`src/rtl/boreal_wbram_arbiter.sv`:
```
`default_nettype none
// ============================================================================
// Module   : boreal_wbram_arbiter
// Purpose  : Single-port weight BRAM sequencer. Inference reads take priority
//            over Hebbian write-back, a starvation counter bounds the wait of a
//            pending write, and the bite switch freezes all plasticity writes.
// Revision : 1.0  initial release
// ============================================================================
module boreal_wbram_arbiter #(
  parameter int ADDR_W     = 10,
  parameter int DATA_W     = 16,
  parameter int RD_LAT     = 1,
  parameter int STARVE_MAX = 8
) (
  input  logic              clk,
  input  logic              rst_n,
  input  logic              bite_switch_n,
  input  logic              inf_req,
  input  logic [ADDR_W-1:0] inf_addr,
  output logic              inf_gnt,
  output logic              inf_rvalid,
  output logic [DATA_W-1:0] inf_rdata,
  input  logic              heb_req,
  input  logic [ADDR_W-1:0] heb_addr,
  input  logic [DATA_W-1:0] heb_wdata,
  output logic              heb_gnt,
  output logic              heb_blocked,
  output logic [ADDR_W-1:0] bram_addr,
  output logic              bram_we,
  output logic [DATA_W-1:0] bram_wdata,
  input  logic [DATA_W-1:0] bram_rdata
);

  localparam int SC_W  = $clog2(STARVE_MAX + 1);
  localparam int LAT_W = 3;
  localparam logic [SC_W-1:0]  c_starve_max = SC_W'(STARVE_MAX);
  localparam logic [LAT_W-1:0] c_rd_lat     = LAT_W'(RD_LAT);

  typedef enum logic [1:0] {
    IDLE    = 2'd0,
    RD_WAIT = 2'd1,
    WR      = 2'd2
  } state_e;

  state_e              state_q, state_d;
  logic [SC_W-1:0]     starve_cnt_q, starve_cnt_d;
  logic [LAT_W-1:0]    lat_cnt_q, lat_cnt_d;
  logic                inf_gnt_q, inf_gnt_d;
  logic                inf_rvalid_q, inf_rvalid_d;
  logic [DATA_W-1:0]   inf_rdata_q, inf_rdata_d;
  logic                heb_gnt_q, heb_gnt_d;
  logic                heb_blocked_q, heb_blocked_d;
  logic [ADDR_W-1:0]   bram_addr_q, bram_addr_d;
  logic                bram_we_q, bram_we_d;
  logic [DATA_W-1:0]   bram_wdata_q, bram_wdata_d;
  logic                w_heb_live;

  assign w_heb_live = heb_req & bite_switch_n;

  always_comb begin
    state_d       = state_q;
    starve_cnt_d  = starve_cnt_q;
    lat_cnt_d     = lat_cnt_q;
    inf_gnt_d     = 1'b0;
    inf_rvalid_d  = 1'b0;
    heb_gnt_d     = 1'b0;
    bram_we_d     = 1'b0;
    inf_rdata_d   = inf_rdata_q;
    bram_addr_d   = bram_addr_q;
    bram_wdata_d  = bram_wdata_q;
    heb_blocked_d = ~bite_switch_n;

    case (state_q)
      IDLE: begin
        if (!heb_req) begin
          starve_cnt_d = '0;
        end
        // A pending write wins outright when no read competes, or once it
        // has lost STARVE_MAX arbitrations in a row.
        if (w_heb_live && (!inf_req || (starve_cnt_q == c_starve_max))) begin
          state_d      = WR;
          heb_gnt_d    = 1'b1;
          bram_we_d    = 1'b1;
          bram_addr_d  = heb_addr;
          bram_wdata_d = heb_wdata;
        end else if (inf_req) begin
          state_d     = RD_WAIT;
          inf_gnt_d   = 1'b1;
          bram_addr_d = inf_addr;
          lat_cnt_d   = '0;
          if (w_heb_live && (starve_cnt_q != c_starve_max)) begin
            starve_cnt_d = starve_cnt_q + 1'b1;
          end
        end
      end
      RD_WAIT: begin
        if (lat_cnt_q == c_rd_lat) begin
          inf_rdata_d  = bram_rdata;
          inf_rvalid_d = 1'b1;
          state_d      = IDLE;
        end else begin
          lat_cnt_d = lat_cnt_q + 1'b1;
        end
      end
      WR: begin
        starve_cnt_d = '0;
        state_d      = IDLE;
      end
      default: begin
        state_d = IDLE;
      end
    endcase

    if (!bite_switch_n) begin
      starve_cnt_d = '0;
    end
  end

  always_ff @(posedge clk or negedge rst_n) begin
    if (!rst_n) begin
      state_q       <= IDLE;
      starve_cnt_q  <= '0;
      lat_cnt_q     <= '0;
      inf_gnt_q     <= 1'b0;
      inf_rvalid_q  <= 1'b0;
      inf_rdata_q   <= '0;
      heb_gnt_q     <= 1'b0;
      heb_blocked_q <= 1'b0;
      bram_addr_q   <= '0;
      bram_we_q     <= 1'b0;
      bram_wdata_q  <= '0;
    end else begin
      state_q       <= state_d;
      starve_cnt_q  <= starve_cnt_d;
      lat_cnt_q     <= lat_cnt_d;
      inf_gnt_q     <= inf_gnt_d;
      inf_rvalid_q  <= inf_rvalid_d;
      inf_rdata_q   <= inf_rdata_d;
      heb_gnt_q     <= heb_gnt_d;
      heb_blocked_q <= heb_blocked_d;
      bram_addr_q   <= bram_addr_d;
      bram_we_q     <= bram_we_d;
      bram_wdata_q  <= bram_wdata_d;
    end
  end

  assign inf_gnt     = inf_gnt_q;
  assign inf_rvalid  = inf_rvalid_q;
  assign inf_rdata   = inf_rdata_q;
  assign heb_gnt     = heb_gnt_q;
  assign heb_blocked = heb_blocked_q;
  assign bram_addr   = bram_addr_q;
  assign bram_we     = bram_we_q;
  assign bram_wdata  = bram_wdata_q;

endmodule
`default_nettype wire
```
`config.mk`:
```
export PLATFORM = asap7
export DESIGN_NAME = boreal_wbram_arbiter
export DESIGN_NICKNAME = d
export VERILOG_FILES = /design/src/rtl/boreal_wbram_arbiter.sv
export SDC_FILE = /design/constraint.sdc
export NUM_CORES = 1
export LEC_CHECK = 0
export CORE_ASPECT_RATIO = 0.9
export CORE_MARGIN = 0.75
export CORE_UTILIZATION = 50
export CORNER = BC
export CTS_BUF_LIST = BUFx8_ASAP7_75t_R BUFx16f_ASAP7_75t_R
export CTS_CLUSTER_DIAMETER = 30
export CTS_CLUSTER_SIZE = 40
export DETAILED_ROUTE_END_ITERATION = 12
export DONT_BUFFER_PORTS = 1
export PLACE_DENSITY = 0.65
export SLEW_MARGIN = 20
export SYNTH_ARGS = -nofsm -noshare
export SYNTH_HDL_FRONTEND = slang
export SYNTH_SLANG_ARGS = --single-unit
```
`constraint.sdc`:
```
# times in ps, capacitances in fF
create_clock -name clk -period 330 [get_ports clk]
set_clock_uncertainty 5 [all_clocks]
set_input_delay 16.5 -clock clk [delete_from_list [all_inputs] [get_ports clk]]
set_output_delay 16.5 -clock clk [all_outputs]
set_load 0.5 [all_outputs]
```
### Word level (Yosys, flattened, before mapping)

Cells that the tools add are included.
Widths: inputs -> output; s select.

* word-level logic and storage cells: 60
* bits in writable memories: 0
* memories kept: 0
* ROM bits: 0
* register bits after elaboration: 55
* output and inout bits: 47
* latch bits: 0

* $mul: 0
* shifts and indexed selects: 0
* equal/unequal tests: 11
* multiplexer cells: 23
* reduce and logical (&&, ||, !) cells: 12
* bitwise gates (word level): 2
* div/mod/pow operators: 0
* add/sub/neg operators: 2
* $lt $le $gt $ge: 0

Operators with widths (count)
* $mux 10: 2
* $mux 4: 5
* $mux 3: 3
* $ne 2x2->1 const B: 4
* $pmux 4 s2: 1
* $reduce_and 2->1: 4
* $mux 1: 7
* $mux 2: 3
* $pmux 3 s2: 1
* $add 4x1->4 const B: 1
* $eq 4x4->1 const B: 1
* $ne 4x4->1 const B: 1
* $pmux 2 s2: 1
* $reduce_and 4->1: 1
* $reduce_bool 2->1: 2
* $add 3x1->3 const B: 1
* $eq 3x1->1 const B: 1
* $ne 3x1->1 const B: 1
* $ne 3x3->1 const B: 1
* $eq 2x1->1 const B: 1
* $eq 2x2->1 const B: 1
* $logic_and 1x1->1: 2
* $logic_not 2->1: 1
* $and 1x1->1: 1
* other kinds (3): 3

### Logic depth before layout (Yosys ltp)

Gate-level depths: netlist (run 1).

* word-level depth: 7
* mapped depth: 6
* gate-level depth less buffers: 4

### Worst setup path after synthesis (run 1)

No wires, ideal clock.

* kind: register to register
* start: reg state_q[1]
* end: reg inf_rdata_q[12], in the netlist inf_rdata[12]
* setup slack: 156.6 ps
* cell stages (with the launch flop): 6
* clock period less this slack: 173.4 ps
* setup time: 14.6 ps
* buffers on the path: 1
* arrival time: 153.8 ps
* cell sequence: DFFASRHQNx1 INVx2 OR4x2 INVx3 BUFx6f OA21x2

* longest elaborated chain between the ends: 2

RTL lines
* from (decl): RTL line 45 `state_e state_q, state_d;`
* from (signal assigned): RTL line 133 `state_q <= state_d;`
* $eq 2x1->1: RTL line 73 `case (state_q)`
* $reduce_and 2->1 (no source line)
* to (signal assigned): RTL line 138 `inf_rdata_q <= inf_rdata_d;`
* to (decl): RTL line 50 `logic [DATA_W-1:0] inf_rdata_q, inf_rdata_d;`

No other way between the ends.
A chain may end at the register's enable or synchronous reset.

### Worst setup path after layout (run 1)

* start: reg state_q[0]
* end: reg bram_addr_q[4], in the netlist bram_addr[4]

* longest elaborated chain between the ends: 2

RTL lines
* $logic_not 2->1: RTL line 73
* $reduce_and 2->1 (no source line)
* to (signal assigned): RTL line 141 `bram_addr_q <= bram_addr_d;`
* to (decl): RTL line 53 `logic [ADDR_W-1:0] bram_addr_q, bram_addr_d;`

No other way between the ends.

==> key figures, run 1 <==
Synthesis
  – Sequential-to-total area share from yosys stat: 51.6%
  – Compound-Gate Fraction of Synth Area: 19.0%
  – Synthesized area per cell: 0.138 um^2
  – Most used flip-flop cell after synthesis: DFFASRHQNx1
  – Flops & latches, synth: 55
  – Post-synthesis adder-cell area fraction: 0%
  – Asr flop ratio synth: 100%
  – Gate Count Post-Synth: 292
  – Mapped Area: roughly 40 um^2
  – Top-count cell post-synth: INVx1
  – Ranking of synthesized cells by area: DFFASRHQNx1 52%, AO21x1 8.2%, AND3x1 6.3%
  – Synth warn: 1
  – Largest family of logic cells by synthesized area: compound AO/OA/AOI/OAI gates
  – Synth cell types: 31
  – Share of Yosys cell area claimed by the top area cell type: between 50 and 60%
  – Dominant cell type by area after synthesis: DFFASRHQNx1
  – Xor and xnor fraction of the mapped netlist area: less than 1%
  – Simple-Gate Fraction of Synth Area: around a fifth
  – Synth top cells by count: 57 x INVx1, 55 x DFFASRHQNx1, 38 x AO21x1

Floorplan
  – Rows: 31
  – Die Y: ~10 um
  – Die area: around 110 um^2
  – Die X-Extent: roughly 11 um
  – I/O pin total: 104
  – Core ar.: 79.1 um^2
  – Starting Density: 51.1%

Worst setup path
  – Arr. time, crit path: ~240 ps
  – Worst R2R Start: state_q[0]$_DFFE_PN0P_
  – Critical path fanouts, max: 20
  – Crit path buf inv count: 1
  – Path depth of the worst reg2reg path: 5
  – Reg2reg end: bram_addr[4]$_DFFE_PN0P_
  – CP required: about 350 ps
  – Critical path cell sequence: NAND2x1, AO21x1, AO21x1, OA21x2, BUFx2
  – CP Launch Type: register
  – CP delay by family, top: compound AO/OA/AOI/OAI gates
  – WS Path Type: register to register
  – R2R Setup Slk: roughly 110 ps
  – Slowest-stage cell, CP: DFFASRHQNx1
  – Max incr delay on CP: between 60 and 70 ps
  – Crit. End Element: register
  – CP dominant cell by count: AO21x1

Finish
  – Non-Filler Instances: between 500 and 600
  – Area Growth Syn to Fin: 30.0%
  – ANT cells: 0
  – Nets: around 510
  – Util after Layout: 66.4%
  – Fillers: roughly 440
  – Share of layout cells above drive strength 1: about two fifths

Place
  – Gpl congestion: about 0.54
  – Post-Place Cells: 392
  – Post-DP HPWL: approximately 510 um
  – Port Buffers: 0

Timing
  – RSZ-0062 raised after global routing: false
  – Setup TNS: 0 ps
  – Minimum clock period: approximately 220 ps
  – Slew Limit Fails: 0
  – Final hold vios: 1
  – Final Setup Violations: 0
  – Slew @ Worst Pin: between 150 and 200 ps
  – Fmax achieved: 4.59 GHz
  – Period utilisation layout: around two thirds
  – Worst hold margin: -1.26 ps
  – Max-slew headroom: 40.5%

Drt
  – Via-to-Cell Ratio: just over 6
  – Routed WL per cell: roughly 1.6 um
  – Drt pass-1 iters: 6
  – Antenna Violating Nets Remaining: 0
  – Drt drc: 0
  – DRT iter0 DRCs: 73
  – Via Count: 3117
  – Total Routed Length: approximately 800 um

CTS
  – Post-CTS sizing: 0
  – H-Tree Level Count: 2
  – Post-CTS Setup Bufs: 0
  – Clock root cell: BUFx8
  – Max Buffers Root-to-Sink: 2
  – TritonCTS clock tree: built
  – CTS Buf Count: 5
  – Clk pin slew, worst setup/hold paths: between 15 and 20 ps
  – Skew-Pair Late Insertion Delay: between 30 and 40 ps
  – CTS Sinks: 55

Power
  – Overall Power: between 1 and 1.5 mW
  – P_leak: between 20 and 25 nW
  – Pwr per Cell Area: around 21000 nW/um^2
  – Max VDD drop: ~5300 uV

Min path
  – Hold endpoint: inf_rdata[5]$_DFFE_PN0P_
  – Hold depth: 3
  – Hold wc startpoint: bram_rdata[5]
  – Hold crit path type: primary input to register

Global routing
  – GR Overflow Total: 0
  – M4 Use GR: about 3.2%
  – Total GRT Usage: 9.00%
  – Pin count of the biggest net entering global routing: 56
  – Global-route wire length before repair: roughly 1.3 mm
  – GRT M3 Usage: a little under a fifth
  – Vias in the first global route: roughly 3000
  – GR M2 Demand/Resource: slightly below 20%
  – GR peak layer: M2

Run
  – MaxCap Viol Count: 0

Outcome
  – Run status: finished, violations left
  – Failing checks: hold timing
[placed cells by master, fill, tap and decap left out, types with 3 or more instances in the layout]
cell type / Yosys / routed
BUFx2: 9 / 112
INVx1: 57 / 57
DFFASRHQNx1: 55 / 55
TIEHIx1: 1 / 55
AO21x1: 38 / 38
AND3x1: 29 / 29
AND2x2: 23 / 23
OA21x2: 22 / 22
NAND2x1: 15 / 15
AO21x2: 11 / 11
BUFx8: 0 / 7
OR4x1: 3 / 3
AND4x1: 3 / 3
[tightest hold or removal path: stages]
cell and delay [ps]:
BUFx2 11, AO21x2 16, BUFx2 12
[registers in the layout, summed over array words and instances, names as in the netlist]
name and count:
state_q 2, inf_rdata 16, bram_addr 10, inf_gnt 1, bram_wdata 16, lat_cnt_q 3
bram_we 1, heb_blocked 1, inf_rvalid 1, starve_cnt_q 4
[layer usage]
metal	wire length [um]	share of wire, %
M2	289	36
M3	385	48
M4	84	10
M5	47	5.8
M6	0	0
M7	0	0
[worst max path at each step]
stage                                 end                   startpoint  slack [ps]  depth (start not counted)
2_1_floorplan   inf_rdata[12]$_DFFE_PN0P_       state_q[1]$_DFFE_PN0P_         157                          5
3_3_place_gp   bram_wdata[10]$_DFFE_PN0P_  starve_cnt_q[0]$_DFFE_PN0P_         132                          4
3_5_place_dp   bram_wdata[13]$_DFFE_PN0P_  starve_cnt_q[0]$_DFFE_PN0P_         129                          4
4_1_cts          bram_addr[7]$_DFFE_PN0P_       state_q[0]$_DFFE_PN0P_         119                          5
5_1_grt          bram_addr[4]$_DFFE_PN0P_       state_q[0]$_DFFE_PN0P_         110                          5
6_report         bram_addr[4]$_DFFE_PN0P_       state_q[0]$_DFFE_PN0P_         112                          5
[where the power goes]
| group | internal, mW | total, mW | switching [mW] | leakage [nW] |
|---|---|---|---|---|
| logic | 0.284 | 0.492 | 0.208 | 17.4 |
| clock network | 0.0979 | 0.178 | 0.0805 | 1.13 |
| registers | 0.391 | 0.447 | 0.0566 | 6.26 |
| total | 0.773 | 1.12 | 0.345 | 24.8 |
[area by class of cell]
class	count	area (um^2)	share of cell area, %
tie cells	55	2.41	4.58
clock inverters	1	0.0875	0.166
repair buffers	112	8.16	15.5
clock buffers	7	1.22	2.33
multi-input cells	161	15.4	29.3
flip-flops and latches	55	20.8	39.7
well taps	62	1.81	3.44
inverters	59	2.62	4.99
[logic make-up after synthesis]
| logic type | count (synthesis) |
|---|---|
| DFF | 55 |
| AOI/OAI and AO/OA | 77 |
| other | 1 |
| buffers and inverters | 75 |
| and+or+nand+nor | 83 |
| xor gates and xnor gates | 1 |
[metrics by stage]
step,instance area [um^2],worst slack [ps]
global placement,43.1,132
global route,52.5,110
finish,52.5,112
CTS,51.7,119
detailed placement,43.1,129
floorplan,42.8,157
[what timing repair did]
item / in CTS / in global routing
hold buffers: 101 / 11
endpoints found under the hold margin: 102 / 11
endpoints found under the setup margin: 0 / 0
No activity file was read; power rests on OpenSTA's default activity.
==> run 2: changes to the inputs <==
==> constraint.sdc (replaced) <==
# times in ps, capacitances in fF
create_clock -name clk -period 220 [get_ports clk]
set_clock_uncertainty 5 [all_clocks]
set_input_delay 11 -clock clk [delete_from_list [all_inputs] [get_ports clk]]
set_output_delay 11 -clock clk [all_outputs]
set_load 0.5 [all_outputs]
==> key figures, run 2 (same netlist as run 1, synthesis figures left out) <==
Drt
  – Drt pass-1 iters: 2
  – Via-to-Cell Ratio: about 6.0
  – Routed WL per cell: ~1.5 um
  – Antenna Violating Nets Remaining: 0
  – M4 routed WL: around 86 um
  – Via Count: 3195
  – DR WL M3: a little under 400 um
  – Drt drc: 0
  – M2 WL: 302 um
  – Total Routed Length: roughly 830 um
  – DRT iter0 DRCs: between 90 and 100

Finish
  – Area Growth Syn to Fin: 34.4%
  – ANT cells: 0
  – Nets: 530
  – Most common library cell in the layout ignoring fill and taps: BUFx2
  – Share of layout cells above drive strength 1: roughly 44%
  – Most frequent cells in the layout: 133 x BUFx2, 57 x INVx1, 55 x DFFASRHQNx1, 55 x TIEHIx1, 38 x AO21x1

CTS
  – TritonCTS clock tree: built
  – Max Buffers Root-to-Sink: 2
  – Post-CTS Setup Bufs: 0
  – CTS Hold Bufs: 103
  – CTS Sinks: 55
  – H-Tree Level Count: 2
  – Clk pin slew, worst setup/hold paths: ~16 ps
  – CTS Buf Count: 5
  – Post-CTS sizing: 0
  – Clock root cell: BUFx8
  – Skew-Pair Late Insertion Delay: about 38 ps

Worst setup path
  – Max incr delay on CP: about 54 ps
  – CP required: roughly 240 ps
  – Critical path cell sequence: AND2x2, AO31x2, BUFx6f, AND3x1, BUFx2, AO21x1, BUFx2
  – CP dominant cell by count: BUFx2
  – Critical path startpoint: starve_cnt_q[0]$_DFFE_PN0P_
  – Critical path fanouts, max: 16
  – Crit. End Element: register
  – Arr. time, crit path: about 230 ps
  – Worst R2R Start: starve_cnt_q[0]$_DFFE_PN0P_
  – Slowest-stage cell, CP: DFFASRHQNx1
  – WS Path Type: register to register
  – CP Launch Type: register

Floorplan
  – I/O pin total: 104
  – Starting Density: between 50% and 60%
  – Die Y: 10.0 um
  – Die area: 110 um^2
  – Rows: 31
  – Core ar.: slightly below 80 um^2
  – Die X-Extent: between 10 and 15 um

Power
  – Pwr per Cell Area: 32000 nW/um^2
  – P_leak: ~26 nW
  – Max VDD drop: ~7700 uV

Global routing
  – Global-route wire length before repair: roughly 1.3 mm
  – Pin count of the biggest net entering global routing: 56
  – Vias in the first global route: approximately 3000
  – GR Overflow Total: 0
  – Total GRT Usage: under 10%

Timing
  – Minimum clock period: between 200 and 250 ps
  – Setup TNS: 0 ps
  – Worst Slack Setup Final: 12.0 ps
  – Period utilisation layout: a little over nine tenths
  – Max-slew headroom: approximately 41%
  – RSZ-0062 raised after global routing: false
  – Worst hold margin: -3.55 ps
  – Final hold vios: 4
  – Slew @ Worst Pin: 190 ps
  – Slew Limit Fails: 0
  – Fmax achieved: ~4.8 GHz
  – Final Setup Violations: 0

Place
  – Port Buffers: 0
  – Pre-CTS setup slack: 36.8 ps
  – Post-DP HPWL: ~500 um
  – Gpl congestion: 0.556

Min path
  – Hold crit path type: primary input to async pin

Outcome
  – Failing checks: hold timing
  – Run status: finished, violations left

Run
  – MaxCap Viol Count: 0
==> run 2: cell count changes in the layout (fill, tap and decap cells not counted), sizes merged <==
cell and change:
INV +1, BUF +23
==> run 2: layer usage <==
metal  vias up  global-route usage, %  part of all wire, %
M6           0                      0                    0
M5           0                   3.63                  5.8
M2        1683                   20.0                   37
M4          66                   3.08                   10
M3         205                   17.9                   47
M1        1241                      -                    -
M7           -                      0                    0
==> run 2: worst paths after layout <==
kind / endpoint / slack (ps) / depth (start not counted)
max: bram_wdata[10]$_DFFE_PN0P_ / 12 / 7
min: inf_rdata[13]$_DFFE_PN0P_ / -4 / 1
max reg2reg: bram_wdata[10]$_DFFE_PN0P_ / 12 / 7
min reg2reg: lat_cnt_q[0]$_DFFE_PN0P_ / 42 / 1
max in group asynchronous: bram_addr[5]$_DFFE_PN0P_ / 170 / 1
min in group clk: inf_gnt$_DFF_PN0_ / 2 / 3
==> run 2: metrics by stage <==
step	instance area (um^2)	util (%)	hold WS, ps	total power, mW	std cells
2_1_floorplan	42.8	-	-10.9	1.24	346
3_3_place_gp	43.4	54.9	-9.82	1.26	395
3_5_place_dp	43.4	54.9	-9.79	1.26	395
4_1_cts	52.1	65.9	-20.3	1.71	506
5_1_grt	54.3	68.7	1.47	1.81	536
6_report	54.3	68.7	-3.55	1.74	536
==> run 2: critical path, delay by kind of cell (launching register included) <==
kind,cells,cell delay (ps)
flip-flops,1,54
buffers and inverters,3,49
AND/OR/NAND/NOR,2,41
AO/OA/AOI/OAI,2,42
==> run 2: area by class of cell <==
type | count | area (um^2)
Inverter | 59 | 2.62
Fill cell | 417 | 24.8
Tie cell | 55 | 2.41
Clock inverter | 2 | 0.190
Tap cell | 62 | 1.81
Clock buffer | 6 | 1.05
Timing Repair Buffer | 136 | 10.0
Multi-Input combinational cell | 161 | 15.4
Sequential cell | 55 | 20.8
==> run 2: power by group <==
group	total [mW]	switching (mW)	internal, mW	leakage [nW]
combinational	0.808	0.332	0.476	18.7
sequential	0.669	0.0827	0.586	6.26
clock	0.261	0.130	0.130	1.06
==> run 3: changes to the inputs <==
--- a/config.mk
+++ b/config.mk
@@ -5,7 +5,6 @@
 export SDC_FILE = /design/constraint.sdc
 export NUM_CORES = 1
 export LEC_CHECK = 0
-export CORE_ASPECT_RATIO = 0.9
 export CORE_MARGIN = 0.75
 export CORE_UTILIZATION = 50
 export CORNER = BC
==> key figures, run 3 (same netlist as run 1, synthesis figures left out) <==
Timing
  – Final Setup Violations: 0
  – Slew Limit Fails: 0
  – Period utilisation layout: a little over nine tenths
  – Max-slew headroom: ~45%
  – Slew @ Worst Pin: ~170 ps
  – Fmax achieved: approximately 4.7 GHz
  – Worst Slack Setup Final: 7.08 ps
  – Final hold vios: 0
  – Minimum clock period: 213 ps

Finish
  – Area Growth Syn to Fin: 34.2%
  – Footprint of the multi-input gates: 15.4 um^2
  – Nets: 530
  – Most common library cell in the layout ignoring fill and taps: BUFx2
  – Most frequent cells in the layout: 132 x BUFx2, 57 x INVx1, 55 x DFFASRHQNx1, 55 x TIEHIx1, 38 x AO21x1
  – Seq. cell area: ~21 um^2
  – ANT cells: 0
  – Share of layout cells above drive strength 1: about 44%
  – Non-Filler Instances: 540
  – Fillers: around 430

Drt
  – Via-to-Cell Ratio: 5.97
  – Routed WL per cell: roughly 1.6 um
  – Via Count: roughly 3200
  – Drt drc: 0
  – Drt pass-1 iters: 2
  – DRT iter0 DRCs: around 120
  – Antenna Violating Nets Remaining: 0
  – Total Routed Length: approximately 840 um

Global routing
  – Vias in the first global route: 3174
  – Global-route wire length before repair: between 1 and 1.5 mm
  – Total GRT Usage: 9.26%
  – GR Overflow Total: 0
  – Pin count of the biggest net entering global routing: 56

Worst setup path
  – WS Path Type: register to register
  – Critical path cell sequence: AND2x2, AO31x2, BUFx3, AND3x1, BUFx2, AO21x1, BUFx2
  – Reg2reg end: bram_wdata[6]$_DFFE_PN0P_
  – CP Launch Type: register
  – Slowest-stage cell, CP: DFFASRHQNx1
  – Max incr delay on CP: roughly 52 ps
  – Worst R2R Start: starve_cnt_q[0]$_DFFE_PN0P_
  – Crit path buf inv count: 3
  – Arr. time, crit path: ~230 ps
  – CP dominant cell by count: BUFx2
  – Path depth of the worst reg2reg path: 7
  – Crit. End Element: register
  – CP delay by family, top: buffers and inverters
  – Critical path fanouts, max: 17
  – CP required: around 240 ps
  – R2R Setup Slk: around 7.1 ps

Power
  – P_leak: approximately 26 nW
  – Max VDD drop: 7400 uV
  – Pwr per Cell Area: roughly 32000 nW/um^2

CTS
  – Skew-Pair Late Insertion Delay: 38 ps
  – Clk pin slew, worst setup/hold paths: roughly 15 ps
  – TritonCTS clock tree: built
  – CTS Sinks: between 50 and 60
  – Max Buffers Root-to-Sink: 2
  – H-Tree Level Count: 2
  – CTS Buf Count: 5
  – Post-CTS sizing: 0
  – Clock root cell: BUFx8

Place
  – Pre-CTS setup slack: a little over 30 ps
  – Post-Place Cells: approximately 400
  – Port Buffers: 0
  – Gpl congestion: approximately 0.55
  – Post-DP HPWL: 521 um

Min path
  – Hold wc startpoint: bite_switch_n
  – Hold depth: 3
  – Hold crit path type: primary input to register
  – Hold endpoint: heb_blocked$_DFF_PN0_

Floorplan
  – I/O pin total: around 100
  – Die X-Extent: 10.5 um
  – Core ar.: 79.9 um^2
  – Die Y: 10.5 um
  – Die area: approximately 110 um^2
  – Starting Density: 50.6%
  – Rows: 33

Outcome
  – Run status: finished clean

Run
  – MaxCap Viol Count: 0
==> run 3: changes by cell type in the layout (fill, tap and decap cells not counted), sizes merged <==
| cell | previous run | this run |
|---|---|---|
| BUF | 142 | 141 |
| INV | 61 | 62 |
==> run 3: per-stage QoR <==
step           total power [mW]  hold WS (ps)  setup TNS [ps]  utilization [%]  area, um^2
2_1_floorplan              1.24         -10.9               0                -        42.8
4_1_cts                    1.69         -20.4               0             65.2        52.1
3_3_place_gp               1.26         -10.1               0             54.4        43.4
6_report                   1.72          1.54               0             67.9        54.3
3_5_place_dp               1.26         -10.2               0             54.4        43.4
5_1_grt                    1.78          1.90          -0.197             67.9        54.3
==> run 3: worst min-delay path: cells and delay by family <==
kind	cells	cell delay, ps
buf+inv	3	43
==> run 3: report_power, final <==
group          internal [mW]  switching, mW  total (mW)
Clock                  0.111          0.127       0.239
Sequential             0.586         0.0835       0.669
Combinational          0.476          0.333       0.810
Total                   1.17          0.544        1.72
==> run 3: repair_timing <==
item / in CTS / in global routing
hold buffers: 103 / 29
endpoints found under the hold margin: 104 / 20
setup buffers: 0 / 1
setup endpoints to repair: 0 / 10
==> run 3: worst max path at each step <==
stage	start	endpoint	slack (ps)	cells after the start
3_3_place_gp	starve_cnt_q[0]$_DFFE_PN0P_	bram_wdata[9]$_DFFE_PN0P_	35	5
6_report	starve_cnt_q[0]$_DFFE_PN0P_	bram_wdata[6]$_DFFE_PN0P_	7	7
5_1_grt	starve_cnt_q[2]$_DFFE_PN0P_	bram_wdata[14]$_DFFE_PN0P_	-0.2	7
3_5_place_dp	starve_cnt_q[0]$_DFFE_PN0P_	bram_wdata[11]$_DFFE_PN0P_	31	5
4_1_cts	starve_cnt_q[0]$_DFFE_PN0P_	bram_wdata[7]$_DFFE_PN0P_	6	7
2_1_floorplan	state_q[1]$_DFFE_PN0P_	inf_rdata[12]$_DFFE_PN0P_	47	5
==> run 3: area by class of cell <==
class                      count  share of cell area (%)
clock buffer                   5                    1.61
clock inverter                 3                   0.430
inverter                      59                    4.84
multi-input combinational    161                    28.3
sequential                    55                    38.4
tap                           66                    3.55
tie                           55                    4.43
timing repair buffer         136                    18.4
==> run 3: routing by layer <==
layer	routed length [um]	vias up	GRT usage [%]
M3	425	217	19.4
M7	0	-	0
M4	80	61	2.90
M5	37	0	3.06
M6	0	0	0
M2	293	1703	19.9
M1	-	1241	-
